This run uses the ASAP7 PDK with modified .lib files. The gates' delay, capacitance and power values were changed, so the results differ from those of the original ASAP7. The other PDK files (.lef, .gds, wire RC) are unchanged.

File: config.mk
export PLATFORM = asap7
export DESIGN_NAME = voice_scheduler
export DESIGN_NICKNAME = d
export VERILOG_FILES = /design/src/rtl/voice_scheduler.sv
export SDC_FILE = /design/constraint.sdc
export NUM_CORES = 1
export LEC_CHECK = 0
export BUFFER_PORTS_ARGS = -buffer_cell BUFx2_ASAP7_75t_R
export CAP_MARGIN = 15
export CELL_PAD_IN_SITES_DETAIL_PLACEMENT = 0
export CELL_PAD_IN_SITES_GLOBAL_PLACEMENT = 1
export CORE_MARGIN = 1.2
export CORE_UTILIZATION = 47
export CORNER = TC
export DETAILED_ROUTE_END_ITERATION = 6
export PLACE_DENSITY = 0.85
export SETUP_SLACK_MARGIN = 2.0
export SYNTH_ARGS = -nofsm -noshare
export SYNTH_HDL_FRONTEND = slang
export SYNTH_SLANG_ARGS = --single-unit
export TC_NLDM_LIB_FILES = /design/modified/asap7sc7p5t_AO_RVT_TT_nldm_211120.lib /design/modified/asap7sc7p5t_INVBUF_RVT_TT_nldm_220122.lib /design/modified/asap7sc7p5t_OA_RVT_TT_nldm_211120.lib /design/modified/asap7sc7p5t_SIMPLE_RVT_TT_nldm_211120.lib /design/modified/asap7sc7p5t_SEQ_RVT_TT_nldm_220123.lib
File: constraint.sdc
# times in ps, capacitances in fF
create_clock -name i_clk -period 890 [get_ports i_clk]
set_clock_uncertainty 15 [all_clocks]
set_input_delay 133.5 -clock i_clk [delete_from_list [all_inputs] [get_ports i_clk]]
set_output_delay 133.5 -clock i_clk [all_outputs]
set_load 3 [all_outputs]
File: src/rtl/voice_scheduler.sv
// -----------------------------------------------------------------------------
// voice_scheduler
//
// Purpose: drives the per-sample sweep of the envelope pipeline and allocates
// voices to incoming MIDI note events. Two independent machines share one
// clock:
//   * sequencer - IDLE/RUN. One i_sample_tick starts a sweep that visits every
//     voice for three cycles (read, compute, update). A sweep is
//     3*NUM_VOICES cycles.
//   * allocator - READY/SEARCH/ISSUE. It keeps a busy bit and a 7-bit note per
//     voice. It resolves one note event at a time. The resulting keystate
//     update is handed to the envelope block only in a phase-0 cycle of a
//     running sweep.
//
// Optional feature: define VOICE_STEAL_EN to have a note-on steal a voice in
// round-robin order when every voice is busy. Without the macro, such a
// note-on is dropped and flagged on o_drop.
//
// Ports:
//   i_clk, i_reset          clock, synchronous active-high reset
//   i_sample_tick           one-cycle pulse that starts a sample frame
//   i_note_valid/o_note_ready, i_note_on, i_note_num
//                           note event handshake (on/off and MIDI note)
//   o_voice_index           voice currently in the envelope pipeline
//   o_pipeline_state        0 read, 1 compute, 2 update, 3 idle
//   o_adsr_flag             one-cycle keystate-update strobe
//   o_adsr_note_status      keystate carried with the strobe (1 = on)
//   o_adsr_voice_index      target voice carried with the strobe
//   o_voice_note            note table, voice v in bits [7v+6:7v]
//   o_frame_done            pulse in the first cycle after a sweep ends
//   o_overrun               pulse after a tick that arrived mid-sweep
//   o_drop                  pulse after a note-on that got no voice
// -----------------------------------------------------------------------------
module voice_scheduler #(
   parameter int NUM_VOICES = 16
) (
   input  logic                    i_clk,
   input  logic                    i_reset,
   input  logic                    i_sample_tick,
   input  logic                    i_note_valid,
   input  logic                    i_note_on,
   input  logic [6:0]              i_note_num,
   output logic                    o_note_ready,
   output logic [7:0]              o_voice_index,
   output logic [1:0]              o_pipeline_state,
   output logic                    o_adsr_flag,
   output logic                    o_adsr_note_status,
   output logic [7:0]              o_adsr_voice_index,
   output logic [7*NUM_VOICES-1:0] o_voice_note,
   output logic                    o_frame_done,
   output logic                    o_overrun,
   output logic                    o_drop
);

   localparam int IW = (NUM_VOICES > 1) ? $clog2(NUM_VOICES) : 1;

   localparam logic [0:0] SEQ_IDLE = 1'b0;
   localparam logic [0:0] SEQ_RUN  = 1'b1;

   localparam logic [1:0] AL_READY  = 2'd0;
   localparam logic [1:0] AL_SEARCH = 2'd1;
   localparam logic [1:0] AL_ISSUE  = 2'd2;

   localparam logic [7:0]    LAST_VOICE   = 8'(NUM_VOICES - 1);
   localparam logic [IW-1:0] LAST_VOICE_I = IW'(NUM_VOICES - 1);

   // ---------------------------------------------------------------------------
   // Sequencer
   // ---------------------------------------------------------------------------
   logic [0:0] seq_state_q, seq_state_d;
   logic [7:0] voice_idx_q, voice_idx_d;
   logic [1:0] phase_q, phase_d;
   logic       frame_done_q, frame_done_d;
   logic       overrun_q, overrun_d;

   always_comb begin
      seq_state_d  = seq_state_q;
      voice_idx_d  = voice_idx_q;
      phase_d      = phase_q;
      frame_done_d = 1'b0;
      overrun_d    = 1'b0;
      case (seq_state_q)
         SEQ_IDLE: begin
            if (i_sample_tick) begin
               seq_state_d = SEQ_RUN;
               voice_idx_d = '0;
               phase_d     = 2'd0;
            end
         end
         default: begin
            // A tick during a sweep is reported but never restarts it.
            overrun_d = i_sample_tick;
            if (phase_q == 2'd2) begin
               phase_d = 2'd0;
               if (voice_idx_q == LAST_VOICE) begin
                  seq_state_d  = SEQ_IDLE;
                  voice_idx_d  = '0;
                  frame_done_d = 1'b1;
               end else begin
                  voice_idx_d = voice_idx_q + 8'd1;
               end
            end else begin
               phase_d = phase_q + 2'd1;
            end
         end
      endcase
   end

   always_ff @(posedge i_clk) begin
      if (i_reset) begin
         seq_state_q  <= SEQ_IDLE;
         voice_idx_q  <= '0;
         phase_q      <= 2'd0;
         frame_done_q <= 1'b0;
         overrun_q    <= 1'b0;
      end else begin
         seq_state_q  <= seq_state_d;
         voice_idx_q  <= voice_idx_d;
         phase_q      <= phase_d;
         frame_done_q <= frame_done_d;
         overrun_q    <= overrun_d;
      end
   end

   // Strobe slot: first cycle of each voice slot in a running sweep.
   logic issue_slot;
   assign issue_slot = (seq_state_q == SEQ_RUN) && (phase_q == 2'd0);

   // ---------------------------------------------------------------------------
   // Allocator
   // ---------------------------------------------------------------------------
   logic [1:0]                 al_state_q, al_state_d;
   logic                       ev_on_q, ev_on_d;
   logic [6:0]                 ev_note_q, ev_note_d;
   logic [NUM_VOICES-1:0]      busy_q, busy_d;
   logic [NUM_VOICES-1:0][6:0] note_q, note_d;
   logic                       iss_status_q, iss_status_d;
   logic [IW-1:0]              iss_voice_q, iss_voice_d;
   logic                       drop_q, drop_d;
`ifdef VOICE_STEAL_EN
   logic [IW-1:0]              steal_ptr_q, steal_ptr_d;
`endif

   // Lowest busy voice holding the registered note (retrigger / note-off
   // target) and lowest free voice (fresh allocation).
   logic          hit_found, free_found;
   logic [IW-1:0] hit_idx, free_idx;

   always_comb begin
      hit_found  = 1'b0;
      hit_idx    = '0;
      free_found = 1'b0;
      free_idx   = '0;
      for (int v = 0; v < NUM_VOICES; v++) begin
         if (!hit_found && busy_q[v] && (note_q[v] == ev_note_q)) begin
            hit_found = 1'b1;
            hit_idx   = IW'(v);
         end
         if (!free_found && !busy_q[v]) begin
            free_found = 1'b1;
            free_idx   = IW'(v);
         end
      end
   end

   always_comb begin
      al_state_d   = al_state_q;
      ev_on_d      = ev_on_q;
      ev_note_d    = ev_note_q;
      busy_d       = busy_q;
      note_d       = note_q;
      iss_status_d = iss_status_q;
      iss_voice_d  = iss_voice_q;
      drop_d       = 1'b0;
`ifdef VOICE_STEAL_EN
      steal_ptr_d  = steal_ptr_q;
`endif
      case (al_state_q)
         AL_READY: begin
            if (i_note_valid) begin
               ev_on_d    = i_note_on;
               ev_note_d  = i_note_num;
               al_state_d = AL_SEARCH;
            end
         end
         AL_SEARCH: begin
            if (ev_on_q) begin
               // Retrigger beats a fresh allocation, so one note never
               // occupies two voices.
               if (hit_found || free_found) begin
                  iss_voice_d          = hit_found ? hit_idx : free_idx;
                  busy_d[iss_voice_d]  = 1'b1;
                  note_d[iss_voice_d]  = ev_note_q;
                  iss_status_d         = 1'b1;
                  al_state_d           = AL_ISSUE;
               end else begin
`ifdef VOICE_STEAL_EN
                  iss_voice_d          = steal_ptr_q;
                  note_d[steal_ptr_q]  = ev_note_q;
                  iss_status_d         = 1'b1;
                  steal_ptr_d          = (steal_ptr_q == LAST_VOICE_I) ? '0
                                         : steal_ptr_q + IW'(1);
                  al_state_d           = AL_ISSUE;
`else
                  drop_d               = 1'b1;
                  al_state_d           = AL_READY;
`endif
               end
            end else if (hit_found) begin
               // Note stays in the table; only the busy bit is released.
               iss_voice_d      = hit_idx;
               busy_d[hit_idx]  = 1'b0;
               iss_status_d     = 1'b0;
               al_state_d       = AL_ISSUE;
            end else begin
               al_state_d = AL_READY;
            end
         end
         AL_ISSUE: begin
            if (issue_slot) al_state_d = AL_READY;
         end
         default: al_state_d = AL_READY;
      endcase
   end

   always_ff @(posedge i_clk) begin
      if (i_reset) begin
         al_state_q   <= AL_READY;
         ev_on_q      <= 1'b0;
         ev_note_q    <= '0;
         busy_q       <= '0;
         note_q       <= '0;
         iss_status_q <= 1'b0;
         iss_voice_q  <= '0;
         drop_q       <= 1'b0;
`ifdef VOICE_STEAL_EN
         steal_ptr_q  <= '0;
`endif
      end else begin
         al_state_q   <= al_state_d;
         ev_on_q      <= ev_on_d;
         ev_note_q    <= ev_note_d;
         busy_q       <= busy_d;
         note_q       <= note_d;
         iss_status_q <= iss_status_d;
         iss_voice_q  <= iss_voice_d;
         drop_q       <= drop_d;
`ifdef VOICE_STEAL_EN
         steal_ptr_q  <= steal_ptr_d;
`endif
      end
   end

   // ---------------------------------------------------------------------------
   // Outputs
   // ---------------------------------------------------------------------------
   assign o_note_ready       = (al_state_q == AL_READY);
   assign o_voice_index      = voice_idx_q;
   assign o_pipeline_state   = (seq_state_q == SEQ_RUN) ? phase_q : 2'd3;
   // ISSUE leaves on the strobe cycle, so the strobe lasts exactly one cycle.
   assign o_adsr_flag        = (al_state_q == AL_ISSUE) && issue_slot;
   assign o_adsr_note_status = iss_status_q;
   assign o_adsr_voice_index = 8'(iss_voice_q);
   assign o_voice_note       = note_q;
   assign o_frame_done       = frame_done_q;
   assign o_overrun          = overrun_q;
   assign o_drop             = drop_q;

endmodule

File: asap7_excerpts/config.mk
# Excerpt of asap7/config.mk
# The design's config.mk overrides what is set with ?=.
export DONT_USE_CELLS          = *x1p*_ASAP7* *xp*_ASAP7*
export DONT_USE_CELLS          += SDF* ICG*
export IO_PLACER_H             ?= M4
export IO_PLACER_V             ?= M5
export MIN_ROUTING_LAYER       ?= M2
export MIN_CLK_ROUTING_LAYER   ?= M4
export MAX_ROUTING_LAYER       ?= M7
File: asap7_excerpts/tech.lef
# Excerpt of asap7/lef/asap7_tech_1x_201209.lef
LAYER M2
  TYPE ROUTING ;
  DIRECTION HORIZONTAL ;
  WIDTH 0.018 ;
  PITCH 0.045 0.036 ;
END M2
LAYER M3
  TYPE ROUTING ;
  DIRECTION VERTICAL ;
  PITCH 0.036 ;
  WIDTH 0.018 ;
END M3
LAYER M4
  TYPE ROUTING ;
  DIRECTION HORIZONTAL ;
  PITCH 0.048 ;
  WIDTH 0.024 ;
END M4
LAYER M5
  TYPE ROUTING ;
  DIRECTION VERTICAL ;
  PITCH 0.048 ;
  WIDTH 0.024 ;
END M5
LAYER M6
  TYPE ROUTING ;
  DIRECTION HORIZONTAL ;
  PITCH 0.064 ;
  WIDTH 0.032 ;
END M6
LAYER M7
  TYPE ROUTING ;
  DIRECTION VERTICAL ;
  PITCH 0.064 ;
  WIDTH 0.032 ;
  TYPE ROUTING ;
  DIRECTION VERTICAL ;
END M7
# Excerpt of asap7/lef/asap7sc7p5t_28_R_1x_220121a.lef
SITE asap7sc7p5t
  CLASS CORE ;
  SIZE 0.054 BY 0.270 ;
END asap7sc7p5t
File: asap7_excerpts/setRC.tcl
# Excerpt of asap7/setRC.tcl
# kohm/um and fF/um, for estimates until the routed wires are extracted.
set_layer_rc -layer M2 -resistance 4.62311E-02 -capacitance 1.84542E-01
set_layer_rc -layer M3 -resistance 3.63251E-02 -capacitance 1.53955E-01
set_layer_rc -layer M4 -resistance 2.03083E-02 -capacitance 1.89434E-01
set_layer_rc -layer M5 -resistance 1.93005E-02 -capacitance 1.71593E-01
set_layer_rc -layer M6 -resistance 1.18619E-02 -capacitance 1.76146E-01
set_layer_rc -layer M7 -resistance 1.25311E-02 -capacitance 1.47030E-01
set_wire_rc -signal -resistance 3.23151E-02 -capacitance 1.73323E-01
set_wire_rc -clock -resistance 5.13971E-02 -capacitance 1.44549E-01
File: asap7_excerpts/modified/cells.lib
/* modified .lib (not the original values) */
/* Excerpt of the modified library that the flow read. It holds, for a selection of cell families,
   the type with the most instances after synthesis (run 1). Some cells of the worst setup path
   after synthesis (run 1) are included. Delay tables are given for some arcs of that path, cut to
   the rows and columns near its slews and loads. Where several tables fit an arc's edges, the
   slowest sets its delay; tables that set no delay on this path are left out. Further tables are
   examples, with their first few index points only. Units and nominal conditions, the same in each
   file, are given once. Everything else is left out. */
/* /design/modified/asap7sc7p5t_AO_RVT_TT_nldm_211120.lib (modified) */
library (asap7sc7p5t_AO_RVT_TT_nldm_211120) {
  delay_model : table_lookup;
  capacitive_load_unit (1,ff);
  leakage_power_unit : "1pW";
  time_unit : "1ps";
  voltage_unit : "1V";
  nom_voltage : 0.7;
  lu_table_template (delay_template_7x7_x1) {
    variable_1 : input_net_transition;
    variable_2 : total_output_net_capacitance;
  }
  power_lut_template (power_template_7x7_x1) {
    variable_1 : input_transition_time;
    variable_2 : total_output_net_capacitance;
  }
  cell (AOI211x1_ASAP7_75t_R) {
    area : 0.17496;
    pin (Y) {
      direction : output;
      function : "(!A1 * !B * !C) + (!A2 * !B * !C)";
      timing () {
        related_pin : "C";
        timing_sense : negative_unate;
        timing_type : combinational;
        when : "(!A1 * A2 * !B)";
        cell_rise (delay_template_7x7_x1) {
          index_1 ("10, 20, 40, 80");
          index_2 ("2.88, 5.76");
          values ( \
            "28.3587, 46.423", \
            "31.3839, 49.519", \
            "38.2093, 56.2875", \
            "49.1736, 69.8589" \
          );
        }
      }
    }
    pin (A1) {
      direction : input;
      capacitance : 0.804925;
    }
    pin (A2) {
      direction : input;
      capacitance : 0.886957;
    }
    pin (B) {
      direction : input;
      capacitance : 0.863059;
    }
    pin (C) {
      direction : input;
      capacitance : 0.944906;
    }
  }
  cell (AOI221x1_ASAP7_75t_R) {
    area : 0.20412;
    leakage_power () {
      value : 43.8936;
    }
    pin (Y) {
      direction : output;
      function : "(!A1 * !B1 * !C) + (!A1 * !B2 * !C) + (!A2 * !B1 * !C) + (!A2 * !B2 * !C)";
      internal_power () {
        related_pin : "C";
        when : "(!A1 * !A2 * !B1 * !B2)";
        rise_power (power_template_7x7_x1) {
          index_1 ("5, 10");
          index_2 ("0.72, 1.44");
          values ( \
            "0.233657, 0.237147", \
            "0.228598, 0.230331" \
          );
        }
      }
    }
    pin (A1) {
      direction : input;
      capacitance : 0.864631;
    }
    pin (A2) {
      direction : input;
      capacitance : 0.818753;
    }
    pin (B1) {
      direction : input;
      capacitance : 0.864321;
    }
    pin (B2) {
      direction : input;
      capacitance : 0.824283;
    }
    pin (C) {
      direction : input;
      capacitance : 0.851869;
    }
  }
}
/* /design/modified/asap7sc7p5t_INVBUF_RVT_TT_nldm_220122.lib (modified) */
library (asap7sc7p5t_INVBUF_RVT_TT_nldm_211120) {
  lu_table_template (delay_template_7x7_x1) {
    variable_1 : input_net_transition;
    variable_2 : total_output_net_capacitance;
  }
  cell (BUFx12f_ASAP7_75t_R) {
    area : 0.26244;
    pin (Y) {
      direction : output;
      function : "A";
      timing () {
        related_pin : "A";
        timing_sense : positive_unate;
        timing_type : combinational;
        cell_rise (delay_template_7x7_x1) {
          index_1 ("10, 20, 40");
          index_2 ("5.76, 11.52, 23.04");
          values ( \
            "29.6817, 34.2073, 42.0849", \
            "35.3395, 39.8433, 47.7265", \
            "43.8585, 48.4792, 56.5219" \
          );
        }
      }
    }
    pin (A) {
      direction : input;
      capacitance : 2.36631;
    }
  }
  cell (BUFx2_ASAP7_75t_R) {
    area : 0.0729;
    leakage_power () {
      value : 99.591;
    }
    pin (Y) {
      direction : output;
      function : "A";
    }
    pin (A) {
      direction : input;
      capacitance : 0.539622;
    }
  }
  cell (INVx1_ASAP7_75t_R) {
    area : 0.04374;
    leakage_power () {
      value : 25.0678;
    }
    pin (Y) {
      direction : output;
      function : "!A";
      timing () {
        related_pin : "A";
        timing_sense : negative_unate;
        timing_type : combinational;
        cell_rise (delay_template_7x7_x1) {
          index_1 ("5, 10, 20");
          index_2 ("0.72, 1.44, 2.88");
          values ( \
            "10.7061, 15.2539, 24.142", \
            "13.484, 18.0046, 26.835", \
            "17.9695, 23.6663, 32.8051" \
          );
        }
      }
    }
    pin (A) {
      direction : input;
      capacitance : 0.526939;
    }
  }
}
/* /design/modified/asap7sc7p5t_OA_RVT_TT_nldm_211120.lib (modified) */
library (asap7sc7p5t_OA_RVT_TT_nldm_211120) {
  lu_table_template (delay_template_7x7_x1) {
    variable_1 : input_net_transition;
    variable_2 : total_output_net_capacitance;
  }
  cell (OA211x2_ASAP7_75t_R) {
    area : 0.11664;
    pin (Y) {
      direction : output;
      function : "(A1 * B * C) + (A2 * B * C)";
      timing () {
        related_pin : "A2";
        timing_sense : positive_unate;
        timing_type : combinational;
        cell_rise (delay_template_7x7_x1) {
          index_1 ("10, 20, 40");
          index_2 ("1.44, 2.88");
          values ( \
            "26.6742, 30.7706", \
            "29.6907, 33.8179", \
            "35.2521, 39.324" \
          );
        }
      }
    }
    pin (A1) {
      direction : input;
      capacitance : 0.439283;
    }
    pin (A2) {
      direction : input;
      capacitance : 0.465217;
    }
    pin (B) {
      direction : input;
      capacitance : 0.354431;
    }
    pin (C) {
      direction : input;
      capacitance : 0.364009;
    }
  }
  cell (OA21x2_ASAP7_75t_R) {
    area : 0.10206;
    leakage_power () {
      value : 72.907;
    }
    pin (Y) {
      direction : output;
      function : "(A1 * B) + (A2 * B)";
    }
    pin (A1) {
      direction : input;
      capacitance : 0.499216;
    }
    pin (A2) {
      direction : input;
      capacitance : 0.526402;
    }
    pin (B) {
      direction : input;
      capacitance : 0.515389;
    }
  }
}
/* /design/modified/asap7sc7p5t_SIMPLE_RVT_TT_nldm_211120.lib (modified) */
library (asap7sc7p5t_SIMPLE_RVT_TT_nldm_211120) {
  lu_table_template (delay_template_7x7_x1) {
    variable_1 : input_net_transition;
    variable_2 : total_output_net_capacitance;
  }
  power_lut_template (power_template_7x7_x1) {
    variable_1 : input_transition_time;
    variable_2 : total_output_net_capacitance;
  }
  cell (AND2x4_ASAP7_75t_R) {
    area : 0.1458;
    pin (Y) {
      direction : output;
      function : "(A * B)";
      timing () {
        related_pin : "B";
        timing_sense : positive_unate;
        timing_type : combinational;
        cell_rise (delay_template_7x7_x1) {
          index_1 ("10, 20, 40");
          index_2 ("2.88, 5.76");
          values ( \
            "36.9274, 43.4792", \
            "42.7801, 49.3152", \
            "51.7389, 58.4376" \
          );
        }
      }
    }
    pin (A) {
      direction : input;
      capacitance : 1.0535;
    }
    pin (B) {
      direction : input;
      capacitance : 1.01601;
    }
  }
  cell (AND3x1_ASAP7_75t_R) {
    area : 0.08748;
    leakage_power () {
      value : 50.38;
    }
    pin (Y) {
      direction : output;
      function : "(A * B * C)";
    }
    pin (A) {
      direction : input;
      capacitance : 0.607448;
    }
    pin (B) {
      direction : input;
      capacitance : 0.569605;
    }
    pin (C) {
      direction : input;
      capacitance : 0.568859;
    }
  }
  cell (AND4x2_ASAP7_75t_R) {
    area : 0.11664;
    pin (Y) {
      direction : output;
      function : "(A * B * C * D)";
      timing () {
        related_pin : "D";
        timing_sense : positive_unate;
        timing_type : combinational;
        cell_rise (delay_template_7x7_x1) {
          index_1 ("20, 40");
          index_2 ("1.44, 2.88");
          values ( \
            "70.2295, 78.9028", \
            "75.2556, 83.9324" \
          );
        }
      }
    }
    pin (A) {
      direction : input;
      capacitance : 0.611925;
    }
    pin (B) {
      direction : input;
      capacitance : 0.56769;
    }
    pin (C) {
      direction : input;
      capacitance : 0.565143;
    }
    pin (D) {
      direction : input;
      capacitance : 0.58279;
    }
  }
  cell (NAND2x1_ASAP7_75t_R) {
    area : 0.08748;
    leakage_power () {
      value : 42.8807;
    }
    pin (Y) {
      direction : output;
      function : "(!A) + (!B)";
      timing () {
        related_pin : "A";
        timing_sense : negative_unate;
        timing_type : combinational;
        cell_rise (delay_template_7x7_x1) {
          index_1 ("5, 10, 20");
          index_2 ("0.72, 1.44, 2.88");
          values ( \
            "14.8393, 19.0781, 27.3456", \
            "17.2923, 21.6702, 29.9102", \
            "22.5235, 26.8189, 35.161" \
          );
        }
      }
    }
    pin (A) {
      direction : input;
      capacitance : 0.792146;
    }
    pin (B) {
      direction : input;
      capacitance : 0.792265;
    }
  }
  cell (NOR2x1_ASAP7_75t_R) {
    area : 0.08748;
    leakage_power () {
      value : 50.8789;
    }
    pin (Y) {
      direction : output;
      function : "(!A * !B)";
      timing () {
        related_pin : "A";
        timing_sense : negative_unate;
        timing_type : combinational;
        cell_rise (delay_template_7x7_x1) {
          index_1 ("5, 10");
          index_2 ("0.72, 1.44, 2.88");
          values ( \
            "12.8197, 16.695, 24.3296", \
            "14.8966, 18.8025, 26.4767" \
          );
        }
      }
    }
    pin (A) {
      direction : input;
      capacitance : 0.761034;
    }
    pin (B) {
      direction : input;
      capacitance : 0.773057;
    }
  }
  cell (OR3x1_ASAP7_75t_R) {
    area : 0.08748;
    leakage_power () {
      value : 50.3811;
    }
    pin (Y) {
      direction : output;
      function : "(A) + (B) + (C)";
      timing () {
        related_pin : "A";
        timing_sense : positive_unate;
        timing_type : combinational;
        cell_rise (delay_template_7x7_x1) {
          index_1 ("5, 10, 20");
          index_2 ("0.72, 1.44");
          values ( \
            "13.7038, 16.8559", \
            "15.4298, 18.5759", \
            "18.3911, 21.5448" \
          );
        }
      }
    }
    pin (A) {
      direction : input;
      capacitance : 0.609254;
    }
    pin (B) {
      direction : input;
      capacitance : 0.569654;
    }
    pin (C) {
      direction : input;
      capacitance : 0.569948;
    }
  }
  cell (TIELOx1_ASAP7_75t_R) {
    area : 0.04374;
    leakage_power () {
      value : 0.827795;
    }
    pin (L) {
      direction : output;
      function : "0";
    }
  }
  cell (XNOR2x1_ASAP7_75t_R) {
    area : 0.17496;
    pin (Y) {
      direction : output;
      function : "(A * B) + (!A * !B)";
      timing () {
        related_pin : "B";
        timing_sense : positive_unate;
        timing_type : combinational;
        when : "A";
        cell_rise (delay_template_7x7_x1) {
          index_1 ("20, 40");
          index_2 ("0.72, 1.44, 2.88");
          values ( \
            "30.134, 32.8119, 37.5132", \
            "35.0613, 37.8567, 42.7028" \
          );
        }
      }
    }
    pin (A) {
      direction : input;
      capacitance : 1.54995;
    }
    pin (B) {
      direction : input;
      capacitance : 1.54668;
    }
  }
  cell (XNOR2x2_ASAP7_75t_R) {
    area : 0.16038;
    leakage_power () {
      value : 144.288;
    }
    pin (Y) {
      direction : output;
      function : "(A * B) + (!A * !B)";
      internal_power () {
        related_pin : "B";
        when : "!A";
        rise_power (power_template_7x7_x1) {
          index_1 ("5, 10");
          index_2 ("1.44, 2.88, 5.76");
          values ( \
            "0.66598, 0.676639, 0.687114", \
            "0.660596, 0.670813, 0.680904" \
          );
        }
      }
    }
    pin (A) {
      direction : input;
      capacitance : 0.992108;
    }
    pin (B) {
      direction : input;
      capacitance : 0.959155;
    }
  }
}
/* /design/modified/asap7sc7p5t_SEQ_RVT_TT_nldm_220123.lib (modified) */
library (asap7sc7p5t_SEQ_RVT_TT_nldm_220123) {
  lu_table_template (delay_template_7x7) {
    variable_1 : input_net_transition;
    variable_2 : total_output_net_capacitance;
  }
  power_lut_template (passive_power_template_7x1) {
    variable_1 : input_transition_time;
  }
  cell (DFFHQNx1_ASAP7_75t_R) {
    area : 0.2916;
    leakage_power () {
      value : 172.303;
    }
    pin (QN) {
      direction : output;
      function : "IQN";
      timing () {
        related_pin : "CLK";
        timing_sense : non_unate;
        timing_type : rising_edge;
        cell_rise (delay_template_7x7) {
          index_1 ("5, 10");
          index_2 ("0.72, 1.44");
          values ( \
            "45.9479, 50.7233", \
            "47.6391, 52.4199" \
          );
        }
      }
    }
    pin (CLK) {
      direction : input;
      capacitance : 0.43201;
      internal_power () {
        when : "(!D * !QN)";
        fall_power (passive_power_template_7x1) {
          index_1 ("5, 10, 20");
          values ( \
            "0.77468, 0.770047, 0.762083" \
          );
        }
      }
    }
    pin (D) {
      direction : input;
      capacitance : 0.508528;
    }
    ff (IQN,IQNN) {
      clocked_on : "CLK";
      next_state : "!D";
    }
  }
}
(results with the modified .lib)
After elaboration in Yosys (flattened, before gate mapping)

Index checks and enable logic that the tools add are counted.

Register bits after elaboration: 157
Bits of input ports: 12
Output and inout port bits: 136
Word-level logic and storage cells: 271

$add $sub $neg: 2
Order comparisons: 4
Equality and inequality tests: 24
Muxes and demuxes: 99
Bitwise logic cells: 7
Reductions and logical operators: 107

Operators with widths:

| cell                                                               | number |
|---|---|
| 2-to-1 mux 4 bit                                                   | 32 |
| bitwise mux 112 bit                                                | 1 |
| equality test 7 bit                                                | 16 |
| logical AND 1 bit                                                  | 50 |
| 2-to-1 mux 16 bit                                                  | 3 |
| 2-to-1 mux 1 bit                                                   | 45 |
| zero test 1 bit                                                    | 44 |
| 2-to-1 mux 8 bit                                                   | 4 |
| demux 7 bit (select 4 bit)                                         | 1 |
| 2-to-1 mux 2 bit                                                   | 9 |
| AND 16 bit                                                         | 1 |
| NOT 16 bit                                                         | 1 |
| bitwise OR 16 bit                                                  | 1 |
| < comparator 4 x 5 -> 1 bit (second input constant)                | 2 |
| adder 8 x 1 -> 8 bit (second input constant)                       | 1 |
| demux 1 bit (select 4 bit)                                         | 2 |
| equality test 8 x 4 -> 1 bit (second input constant)               | 1 |
| greater-or-equal comparator 4 x 1 -> 1 bit (second input constant) | 2 |
| 2-to-1 mux 7 bit                                                   | 1 |
| one-hot mux 2 bit (3 select lines)                                 | 1 |
| AND reduction 2 bit                                                | 3 |
| AND reduction 3 bit                                                | 2 |
| OR reduction 3 bit                                                 | 2 |
| equality test 2 bit (second input constant)                        | 2 |
| other kinds (9)                                                    | 16 |

Logic depth before layout (Yosys ltp)

Gate-level depths: netlist (run 1).

Depth after elaboration: 71
Mapped depth: 14
Mapped depth without buffers: 9

Worst setup path before layout (run 1)

OpenSTA, ideal clock, no wires.

Kind: register to register
Start point: register ev_note_q[5]
End point: register note_q, in the netlist o_voice_note[72]
Library setup time: 18.5 ps
Data arrival time: 691.7 ps
Required time: 856.5 ps
Slack: 164.8 ps
Stages on the path, launching flop included: 15
Period minus slack after synthesis: 725.2 ps
Cell sequence: DFFHQNx1 BUFx6f BUFx12f XNOR2x1 AND4x2 AND2x4 AOI21x1 AND4x2 AOI211x1 AND4x1 BUFx6f AND4x2 BUFx6f OA211x2 BUFx6f

Cells in the longest elaborated chain, start to end: 69
Elaborated cells on any way between the ends: 102

RTL lines:

| item                                                                                                                   | line | RTL |
|---|---|---|
| start: declaration                                                                                                     | 134  | `logic [6:0] ev_note_q, ev_note_d;` |
| start signal: assignment                                                                                               | 242  | `ev_note_q <= ev_note_d;` |
| equality test 7 bit                                                                                                    | 155  | `if (!hit_found && busy_q[v] && (note_q[v] == ev_note_q)) begin` |
| logical AND 1 bit                                                                                                      | 155  |  |
| 2-to-1 mux 1 bit                                                                                                       | 155  |  |
| zero test 1 bit                                                                                                        | 155  |  |
| logical AND 1 bit (2 in a row)                                                                                         | 155  |  |
| 2-to-1 mux 1 bit                                                                                                       | 155  |  |
| zero test 1 bit                                                                                                        | 155  |  |
| logical AND 1 bit (2 in a row)                                                                                         | 155  |  |
| [... 50 more ...]                                                                                                      | --   |  |
| logical AND 1 bit (2 in a row)                                                                                         | 155  |  |
| 2-to-1 mux 4 bit / 2-to-1 mux 1 bit (equally long branches)                                                            | 155  |  |
| 2-to-1 mux 4 bit                                                                                                       | 191  | `iss_voice_d = hit_found ? hit_idx : free_idx;` |
| < comparator 4 x 5 -> 1 bit (implied by the code) / greater-or-equal comparator 4 x 1 -> 1 bit (equally long branches) | 193  | `note_d[iss_voice_d] = ev_note_q;` |
| logical AND 1 bit (implied by the code)                                                                                | 193  |  |
| 2-to-1 mux 7 bit (implied by the code)                                                                                 | 193  |  |
| demux 7 bit (select 4 bit)                                                                                             | 193  |  |
| bitwise mux 112 bit                                                                                                    | 193  |  |
| end signal: assignment                                                                                                 | 244  | `note_q <= note_d;` |
| end: declaration                                                                                                       | 136  | `logic [NUM_VOICES-1:0][6:0] note_q, note_d;` |

Parallel ways exist; a longest one is shown, timed or not.
A chain may end at the register's enable or synchronous reset.

Worst setup path after layout (run 1)

Start point: register ev_note_q[5]
End point: register note_q, in the netlist o_voice_note[41]

Same word-level chain as after synthesis.

Cells and area after synthesis (run 1), for the excerpt's cell types

Cells by type:

| cell                          | number | total area (um2) |
|---|---|---|
| DFFHQNx1                      | 157    | 45.781 |
| INVx1                         | 157    | 6.867 |
| XNOR2x2                       | 103    | 16.519 |
| AOI221x1                      | 85     | 17.350 |
| BUFx2                         | 60     | 4.374 |
| AND3x1                        | 54     | 4.724 |
| OA21x2                        | 47     | 4.797 |
| NAND2x1                       | 30     | 2.624 |
| AOI211x1                      | 28     | 4.899 |
| OR3x1                         | 24     | 2.100 |
| OA211x2                       | 17     | 1.983 |
| NOR2x1                        | 15     | 1.312 |
| AND4x2                        | 12     | 1.400 |
| BUFx12f                       | 6      | 1.575 |
| XNOR2x1                       | 4      | 0.700 |
| AND2x4                        | 2      | 0.292 |
| TIELOx1                       | 1      | 0.044 |
| types not in the excerpt (31) | 210    | 24.086 |
| total                         | 1012   | 141.426 |

Cell delays on the worst setup path before layout (run 1)

OpenSTA, ideal clock, no wires.

Kind: register to register
Launch clock arrival: 0.0 ps

Arc by arc:

| cell     | pins      | edge in and out | slew at the input (ps) | output load (fF) | arc delay (ps) | output arrival (ps) |
|---|---|---|---|---|---|---|
| DFFHQNx1 | CLK to QN | rise to rise    | 0.0                    | 1.21             | 47.5           | 47.5 |
| BUFx6f   | A to Y    | rise to rise    | 22.2                   | 8.12             | 42.7           | 90.3 |
| BUFx12f  | A to Y    | rise to rise    | 28.7                   | 11.72            | 43.7           | 134.0 |
| XNOR2x1  | B to Y    | rise to rise    | 25.6                   | 0.58             | 31.0           | 165.0 |
| AND4x2   | D to Y    | rise to rise    | 26.0                   | 1.81             | 73.9           | 238.9 |
| AND2x4   | B to Y    | rise to rise    | 34.1                   | 1.66             | 46.3           | 285.2 |
| AOI21x1  | B to Y    | rise to fall    | 18.0                   | 3.12             | 18.6           | 303.8 |
| AND4x2   | C to Y    | fall to fall    | 30.2                   | 2.32             | 52.1           | 355.9 |
| AOI211x1 | C to Y    | fall to rise    | 23.0                   | 3.92             | 38.9           | 394.9 |
| AND4x1   | B to Y    | rise to rise    | 64.2                   | 1.21             | 77.6           | 472.5 |
| BUFx6f   | A to Y    | rise to rise    | 36.5                   | 7.10             | 47.8           | 520.3 |
| AND4x2   | D to Y    | rise to rise    | 27.1                   | 1.21             | 70.6           | 590.9 |
| BUFx6f   | A to Y    | rise to rise    | 29.9                   | 5.78             | 43.1           | 634.0 |
| OA211x2  | A2 to Y   | rise to rise    | 23.4                   | 1.21             | 30.0           | 664.0 |
| BUFx6f   | A to Y    | rise to rise    | 14.1                   | 0.51             | 27.6           | 691.7 |

Data arrival time: 691.7 ps
Required time: 856.5 ps
Slack: 164.8 ps

(results with the modified .lib)
==> impl_metrics.tcl, run 1 <==
set metrics [dict create \
    final_util_pct 52.4 \
    hp-class "input port to flop" \
    layout.cells.non_filler 1249 \
    cp_slowest_cell "DFFHQNx1" \
    postLayoutCellArea_um2 154 \
    drt-pass1-iter-count 4 \
    viasPerCell 8.00 \
    tightest_slew_ps 220 \
    maxCapViolCount 0 \
    clkPwrFrac_pct 32.2 \
    synth_common_cells "DFFHQNx1 (157), INVx1 (157), XNOR2x2 (103), AOI221x1 (85), BUFx2 (60)" \
    die-area_um2 390 \
    synth.area.top_cells "DFFHQNx1 (32%), AOI221x1 (12%), XNOR2x2 (12%), INVx1 (4.9%), AOI211x1 (3.5%)" \
    seq_power_share_pct 56.1 \
    clk_pin_slew_ps 31 \
    max_freq_ghz 1.19 \
    dp_hpwl_um 2450 \
    yosys.area.top_type "DFFHQNx1" \
    grt_usage_pct 10.1 \
    die_y_um 19.7 \
    timing.rr.start "ev_note_q[5]" \
    n_antenna_cell 0 \
    drtIter0Drc 214 \
    cts_num_sinks 157 \
    placed_cells 1208 \
    rsz0062_at_grt "false" \
    critPathCaptureType "flop" \
    internal-power_uw 396 \
    cp.buffers_inverters 1 \
    synthesis.area_um2 141 \
    drc 0 \
    p_sw_share_pct 23.2 \
    async_reset_ff_share_pct 0 \
    yosysSeqAreaShare_pct 32.4 \
    ant_nets 0 \
    worst_ep_required_time_ps 1022 \
    layout-area-overhead-vs-synth_pct 8.93 \
    wl_um 3280 \
    startpoint_type "flop" \
    cts_setup_buffers 0 \
    synth_cells 1012 \
    nets 1122 \
    r2r-end "o_voice_note[41]" \
    slew_headroom_pct 31.1 \
    synthDistinctLibCells 48 \
    vias 9996 \
    cp.arrival_ps 971 \
    post-synth-top-area-fraction_pct 32.4 \
    pwr-share-comb_pct 11.7 \
    hold_violations 0 \
    path_delay_family "simple AND/OR/NAND/NOR gates" \
    setup_tns_ps 0 \
    cp_cell_sequence "BUFx3 > XNOR2x2 > AND4x2 > AO22x1 > OR5x1 > OR3x2 > OR3x1 > AND3x1 > NOR2x2 > AOI221x1" \
    rows 63 \
    cts_max_level 4 \
    globalplace.congestion 0.578 \
    rrSetupSlack_ps 51 \
    ff2ff_path_depth 10 \
    crit_path_end "o_voice_note[41]" \
    crit_cells 10 \
    cts_buffer_depth 2 \
    startpoint "ev_note_q[5]" \
    place_area_um2 148 \
    m2_usage_pct 25.1 \
    top_usage_layer "M2" \
    cpPeakStageDelay_ps 117 \
    use_m3_pct 19.3 \
    yosysWarnings 1 \
    syn_avg_cell_area_um2 0.140 \
    coreArea_um2 294 \
    setup_slack_ps 51.0 \
    power_uw 515 \
    overflow 0 \
    clkLatencyLatePin_ps 162 \
    pre_cts_ws_ps 74.4 \
    slew_viol_final 0 \
    numCtsBuffers 17 \
    cp_max_fo 28 \
    p_switching_uw 119 \
    avgRoutedWirePerCell_um 2.62 \
    grt_pass1_vias 9191 \
    cts-root-buf "BUFx4" \
    grt_max_degree 52 \
    fp.dieW_um 19.7 \
    port_buffers 143 \
    grt_use_m4_pct 2.39 \
    power.density_nw_per_um2 3340 \
    fin_hold_ws_ps 11.5 \
    leakage_nw 85.6 \
    ir_worst_vdd_uv 1150 \
    post-route-min-period_ps 839 \
    grt_pass1_wl_um 5000 \
    cts_tree "built" \
    finalCritPeriodShare_pct 94.3 \
    start_util_pct 48.1 \
    synth_ff_type "DFFHQNx1" \
    outcome "finished, final reports clean" \
    finalSetupViolCount 0 \
    ys_ff_latch 157 \
    criticalPathCategory "flop to flop" \
    layout-drive-gt1-share_pct 39.1 \
    pin_count 148 \
]
==> per-layer routing <==
metal | routed length, um | share of wire [%]
M7 | 0 | 0
M6 | 0 | 0
M5 | 85 | 2.6
M4 | 315 | 9.6
M3 | 1520 | 46
M2 | 1360 | 41
==> kinds of logic (layout without fill, tap and decap cells) <==
kind of cell           Yosys count  after routing  synth area share (%)
flip-flops                     157            157                  32.4
other                            1              4                0.0309
buffers and inverters          248            356                  11.2
AND/OR/NAND/NOR                236            236                  16.1
AO/OA/AOI/OAI                  263            263                  28.0
XOR/XNOR                       107            107                  12.2
==> state kept, by name, indices dropped and copies added (netlist names) <==
signal,cells
o_overrun,1
o_drop,1
o_frame_done,1
busy_q,16
al_state_q,2
iss_voice_q,4
ev_on_q,1
o_voice_index,8
o_adsr_note_status,1
seq_state_q,1
ev_note_q,7
phase_q,2
o_voice_note,112
==> power groups by stage <==
stage	Sequential, mW	Combinational (mW)	Clock, mW
after floorplan	0.297	0.0609	0
after global placement	0.301	0.0590	0
after detailed placement	0.301	0.0592	0
after CTS	0.289	0.0599	0.167
after global routing	0.289	0.0623	0.174
final	0.289	0.0600	0.166
==> area by class of cell <==
class	instances	area (um2)
fill	1521	140
multi-input combinational	606	79.7
sequential	157	45.8
timing repair buffer	166	12.6
inverter	158	6.94
clock buffer	20	3.92
tap	126	3.67
clock inverter	12	1.28
tie	4	0.175
==> cell usage in the layout (no fill, tap or decap), types with 4 or more instances in the layout <==
cell and count:
NOR2x1 15, OAI21x1 6, TIELOx1 4, AND4x2 12
INVx1 156, XNOR2x1 4, AO22x1 5, XNOR2x2 103
OA31x2 4, AOI22x1 8, AOI221x1 85, BUFx3 11
OR4x1 11, AO21x1 31, OR3x1 24, OA21x2 47
AOI211x1 28, OA211x2 17, BUFx2 151, AND3x1 54
AND4x1 30, DFFHQNx1 157, BUFx10 17, AOI21x1 19
AND2x2 31, OR2x2 4, NAND2x1 30, INVx5 6
==> how the worst min path moves through the flow <==
stage | start | cells past startpoint | end | slack [ps]
floorplan | o_voice_note[35] | 1 | o_voice_note[35] | 44
global placement | o_voice_note[35] | 1 | o_voice_note[35] | 47
detailed placement | o_voice_note[43] | 1 | o_voice_note[43] | 46
CTS | i_sample_tick | 2 | o_overrun | 0.4
global route | i_note_valid | 2 | al_state_q[0] | 7
finish | i_note_valid | 2 | al_state_q[0] | 11
==> timing repair <==
item                                    CTS  global route
hold buffers                              8             1
endpoints found under the hold margin     8             1
endpoints found under the setup margin    0             0
gates resized for setup                   0             0
No activity file was read; power rests on OpenSTA's default activity.
==> run 2, diff against run 1 <==
--- a/config.mk
+++ b/config.mk
@@ -12,6 +12,7 @@
 export CORE_MARGIN = 1.2
 export CORE_UTILIZATION = 47
 export CORNER = TC
+export CTS_CLUSTER_SIZE = 24
 export DETAILED_ROUTE_END_ITERATION = 6
 export PLACE_DENSITY = 0.85
 export SETUP_SLACK_MARGIN = 2.0
==> constraint.sdc (replaced) <==
# times in ps, capacitances in fF
create_clock -name i_clk -period 890 [get_ports i_clk]
set_clock_uncertainty 15 [all_clocks]
set_input_delay 178 -clock i_clk [delete_from_list [all_inputs] [get_ports i_clk]]
set_output_delay 178 -clock i_clk [all_outputs]
set_load 3 [all_outputs]
(results with the modified .lib)
==> impl_metrics.tcl, run 2 (synthesis gave the netlist of run 1 again) <==
set metrics [dict create \
    outcome "finished, final reports clean" \
    ff2ff_path_depth 10 \
    fp.dieW_um 19.7 \
    vias 9904 \
    hp-class "input port to flop" \
    die_y_um 19.7 \
    critPathCaptureType "flop" \
    avgRoutedWirePerCell_um 2.63 \
    place_area_um2 148 \
    power_uw 514 \
    leakage_nw 85.2 \
    finalCritPeriodShare_pct 94.4 \
    cpPeakStageDelay_ps 114 \
    layout_commonest_cell "DFFHQNx1" \
    layout_common_cells "DFFHQNx1 (157), INVx1 (156), BUFx2 (142), XNOR2x2 (103), AOI221x1 (85)" \
    tightest_slew_ps 221 \
    drtIter0Drc 249 \
    grt_use_m4_pct 2.46 \
    crit_cells 10 \
    viasPerCell 7.99 \
    port_buffers 143 \
    die-area_um2 390 \
    m2_usage_pct 25.1 \
    use_m3_pct 19.2 \
    r2r-end "o_voice_note[41]" \
    setup_tns_ps 0 \
    criticalPathCategory "flop to flop" \
    layout-drive-gt1-share_pct 38.6 \
    path_delay_family "simple AND/OR/NAND/NOR gates" \
    startpoint_type "flop" \
    largest_reg_flops 112 \
    cts_tree "built" \
    cts_buffer_depth 2 \
    ctsHoldBuffers 0 \
    cp.buffers_inverters 1 \
    rsz0062_at_grt "false" \
    cp.arrival_ps 973 \
    crit_path_end "o_voice_note[41]" \
    postLayoutCellArea_um2 153 \
    cp_cell_sequence "BUFx3 > XNOR2x2 > AND4x1 > AO22x1 > OR5x1 > OR3x2 > OR3x1 > AND3x1 > NOR2x2 > AOI221x1" \
    final_util_pct 52.2 \
    grt_usage_pct 10.0 \
    layout.cells.non_filler 1240 \
    slew_viol_final 0 \
    maxCapViolCount 0 \
    worst_ep_required_time_ps 1022 \
    pin_count 148 \
    cts_setup_buffers 0 \
    post-route-min-period_ps 840 \
    ir_worst_vdd_uv 1150 \
    grt_pass1_wl_um 4990 \
    rows 63 \
    pre_cts_ws_ps 74.4 \
    timing.rr.start "ev_note_q[3]" \
    placed_cells 1208 \
    rrSetupSlack_ps 50 \
    drc 0 \
    coreArea_um2 294 \
    max_freq_ghz 1.19 \
    finalSetupViolCount 0 \
    top_usage_layer "M2" \
    cp_slowest_cell "NOR2x2" \
    setup_slack_ps 49.6 \
    fillers 1521 \
    slew_headroom_pct 30.9 \
    power.density_nw_per_um2 3350 \
    clkLatencyLatePin_ps 162 \
    numCtsBuffers 17 \
    grt_pass1_vias 9143 \
    hold_violations 0 \
    n_antenna_cell 0 \
    nets 1113 \
    clk_pin_slew_ps 32 \
    cts_resized 0 \
    cp_max_fo 28 \
    overflow 0 \
    cts-root-buf "BUFx4" \
    dp_hpwl_um 2450 \
    drt-pass1-iter-count 4 \
    globalplace.congestion 0.578 \
    grt_max_degree 52 \
    wl_um 3270 \
    startpoint "ev_note_q[3]" \
    layout-area-overhead-vs-synth_pct 8.46 \
    ant_nets 0 \
    cts_max_level 4 \
    cts_num_sinks 157 \
    fin_hold_ws_ps 43.6 \
    start_util_pct 48.1 \
]
[run 2: changes by cell type in the layout (fill, tap and decap cells not counted)]
cell,delta
BUFx2,-9
[run 2: final cells by class]
type                            count  area, um2  area share, %
Inverter                          158       6.94           4.52
Clock buffer                       20       3.92           2.56
Clock inverter                     12       1.28          0.836
Tie cell                            4      0.175          0.114
Timing Repair Buffer              157       11.9           7.77
Sequential cell                   157       45.8           29.8
Tap cell                          126       3.67           2.40
Multi-Input combinational cell    606       79.7           52.0
[run 2: worst register-to-register path, delay by kind of cell, from the launching register on]
| family | cells | stage delay [ps] |
|---|---|---|
| xor+xnor | 1 | 71 |
| compound gates | 2 | 117 |
| flops | 1 | 101 |
| buf+inv | 1 | 101 |
| simple gates | 6 | 422 |
[run 2: routing by layer]
metal / vias to the layer above / share of wire, % / wire length [um]
M7: - / 0 / 0
M4: 103 / 9.5 / 311
M1: 3699 / - / -
M6: 0 / 0 / 0
M2: 5457 / 42 / 1360
M3: 645 / 46 / 1500
M5: 0 / 2.6 / 86
[run 2: how the worst min path moves through the flow]
stage                      from                to  cells past startpoint
2_1_floorplan  o_voice_note[35]  o_voice_note[35]                      1
3_3_place_gp   o_voice_note[35]  o_voice_note[35]                      1
3_5_place_dp   o_voice_note[43]  o_voice_note[43]                      1
4_1_cts               i_note_on           ev_on_q                      2
5_1_grt               i_note_on           ev_on_q                      2
6_report              i_note_on           ev_on_q                      2
[run 2: report_power, final]
part	switching (mW)	internal [mW]	leakage [nW]
clock	0.0861	0.0800	5.05
sequential	0.00564	0.283	25.8
combinational	0.0274	0.0320	54.3
total	0.119	0.395	85.2
==> run 3, diff against run 2 <==
--- a/config.mk
+++ b/config.mk
@@ -14,7 +14,9 @@
 export CORNER = TC
 export CTS_CLUSTER_SIZE = 24
 export DETAILED_ROUTE_END_ITERATION = 6
+export HOLD_SLACK_MARGIN = 6.0
 export PLACE_DENSITY = 0.85
+export REMOVE_ABC_BUFFERS = 1
 export SETUP_SLACK_MARGIN = 2.0
 export SYNTH_ARGS = -nofsm -noshare
 export SYNTH_HDL_FRONTEND = slang
(results with the modified .lib)
==> impl_metrics.tcl, run 3 (synthesis gave the netlist of run 1 again) <==
set metrics [dict create \
    outcome "complete, but fails checks" \
    clk_pin_slew_ps 32 \
    place_area_um2 148 \
    largest_reg_flops 112 \
    layout-drive-gt1-share_pct 38.5 \
    crit_path_end "o_voice_note[69]" \
    m2_length_um 1280 \
    wl_um 3240 \
    startpoint_type "flop" \
    startpoint "ev_note_q[2]" \
    layout.cells.non_filler 1238 \
    rows 63 \
    cpPeakStageDelay_ps 146 \
    fp.dieW_um 19.7 \
    hold_violations 0 \
    vias 9874 \
    timing.rr.start "ev_note_q[2]" \
    leakage_nw 85.3 \
    worst_ep_required_time_ps 1023 \
    grt_pass1_wl_um 4920 \
    grt_usage_pct 9.89 \
    criticalPathCategory "flop to flop" \
    cts-root-buf "BUFx4" \
    nets 1111 \
    setup_tns_ps 0 \
    ff2ff_path_depth 9 \
    rsz0062_at_grt "true" \
    m3_length_um 1590 \
    cts_tree "built" \
    numCtsBuffers 17 \
    pin_count 148 \
    failed_checks "max-slew violations" \
    tightest_slew_ps 322 \
    finalSetupViolCount 0 \
    r2r-end "o_voice_note[69]" \
    grt_max_degree 75 \
    cts_num_sinks 157 \
    globalplace.congestion 0.576 \
    viasPerCell 7.98 \
    max_freq_ghz 1.16 \
    slew_headroom_pct -0.780 \
    pre_cts_ws_ps 48.8 \
    drc 0 \
    coreArea_um2 294 \
    finalCritPeriodShare_pct 97.3 \
    power.density_nw_per_um2 3340 \
    dp_hpwl_um 2340 \
    hp-class "input port to flop" \
    port_buffers 143 \
    cp_max_fo 28 \
    placed_cells 1206 \
    clkLatencyLatePin_ps 163 \
    cts_max_level 4 \
    post-route-min-period_ps 866 \
    die-area_um2 390 \
    ant_nets 0 \
    rrSetupSlack_ps 24 \
    setup_slack_ps 24.4 \
    drt-pass1-iter-count 4 \
    cp.arrival_ps 998 \
    ir_worst_vdd_uv 1040 \
    postLayoutCellArea_um2 153 \
    layout_commonest_cell "DFFHQNx1" \
    cts_buffer_depth 2 \
    cts_setup_buffers 0 \
    die_y_um 19.7 \
    layout-area-overhead-vs-synth_pct 8.42 \
    n_antenna_cell 0 \
    start_util_pct 48.1 \
    layout_common_cells "DFFHQNx1 (157), INVx1 (156), BUFx2 (142), XNOR2x2 (103), AOI221x1 (85)" \
    avgRoutedWirePerCell_um 2.62 \
    slew_viol_final 12 \
    cts_resized 0 \
    ctsHoldBuffers 0 \
    drtIter0Drc 202 \
    wl_m4_um 303 \
    maxCapViolCount 0 \
    critPathCaptureType "flop" \
    overflow 0 \
    cp_slowest_cell "DFFHQNx1" \
    grt_pass1_vias 9045 \
    cp_cell_sequence "XNOR2x2 > AND4x1 > AOI22x1 > AND2x4 > AND3x2 > AOI211x1 > AND3x1 > NOR2x2 > AOI221x1" \
]
[run 3: changes by cell type in the layout (fill, tap and decap cells not counted)]
cell and change:
BUFx6f +4, INVx3 +1, INVx8 -1, INVx4 +3, INVx6 +3, INVx5 -5
BUFx10 +1, BUFx3 -6, BUFx8 -2
[run 3: worst max-delay path, delay by kind of cell, from the launching register on]
kind            cells  cell delay, ps
compound gates      3             168
flops               1             146
simple gates        5             423
xor+xnor            1              77
[run 3: per-stage QoR]
| stage | power [mW] | hold slack (ps) | utilization [%] |
|---|---|---|---|
| 2_1_floorplan | 0.348 | 42.4 | - |
| 3_3_place_gp | 0.361 | 46.9 | 50.4 |
| 3_5_place_dp | 0.361 | 47.7 | 50.4 |
| 4_1_cts | 0.513 | 36.7 | 52.2 |
| 5_1_grt | 0.522 | 31.6 | 52.2 |
| 6_report | 0.513 | 41.1 | 52.2 |
[run 3: area by class of cell]
type / instances / area [um2]
clock buffer: 19 / 3.78
tap: 126 / 3.67
sequential: 157 / 45.8
fill: 1530 / 141
multi-input combinational: 606 / 79.7
timing repair buffer: 155 / 12.0
inverter: 158 / 6.94
tie: 4 / 0.175
clock inverter: 13 / 1.31
[run 3: worst min-delay path by stage]
stage,slack [ps],cells past startpoint,start,endpoint
floorplan,42,1,o_voice_note[35],o_voice_note[35]
global placement,47,1,o_voice_note[43],o_voice_note[43]
detailed placement,48,1,o_voice_note[43],o_voice_note[43]
CTS,37,2,i_note_num[6],ev_note_q[6]
global route,32,2,i_note_num[6],ev_note_q[6]
finish,41,2,i_note_num[6],ev_note_q[6]
[run 3: power by group]
group          leakage [nW]  switching (mW)  internal (mW)
logic                  54.6          0.0302         0.0323
registers              25.8         0.00312          0.283
clock network          4.92          0.0859         0.0777
[run 3: layer usage]
metal | vias to the layer above | global-route usage, % | part of all wire (%)
M7 | - | 0 | 0
M1 | 3693 | - | -
M5 | 4 | 1.74 | 2.0
M6 | 0 | 0 | 0
M2 | 5485 | 23.7 | 39
M3 | 602 | 20.2 | 49
M4 | 90 | 2.26 | 9.4
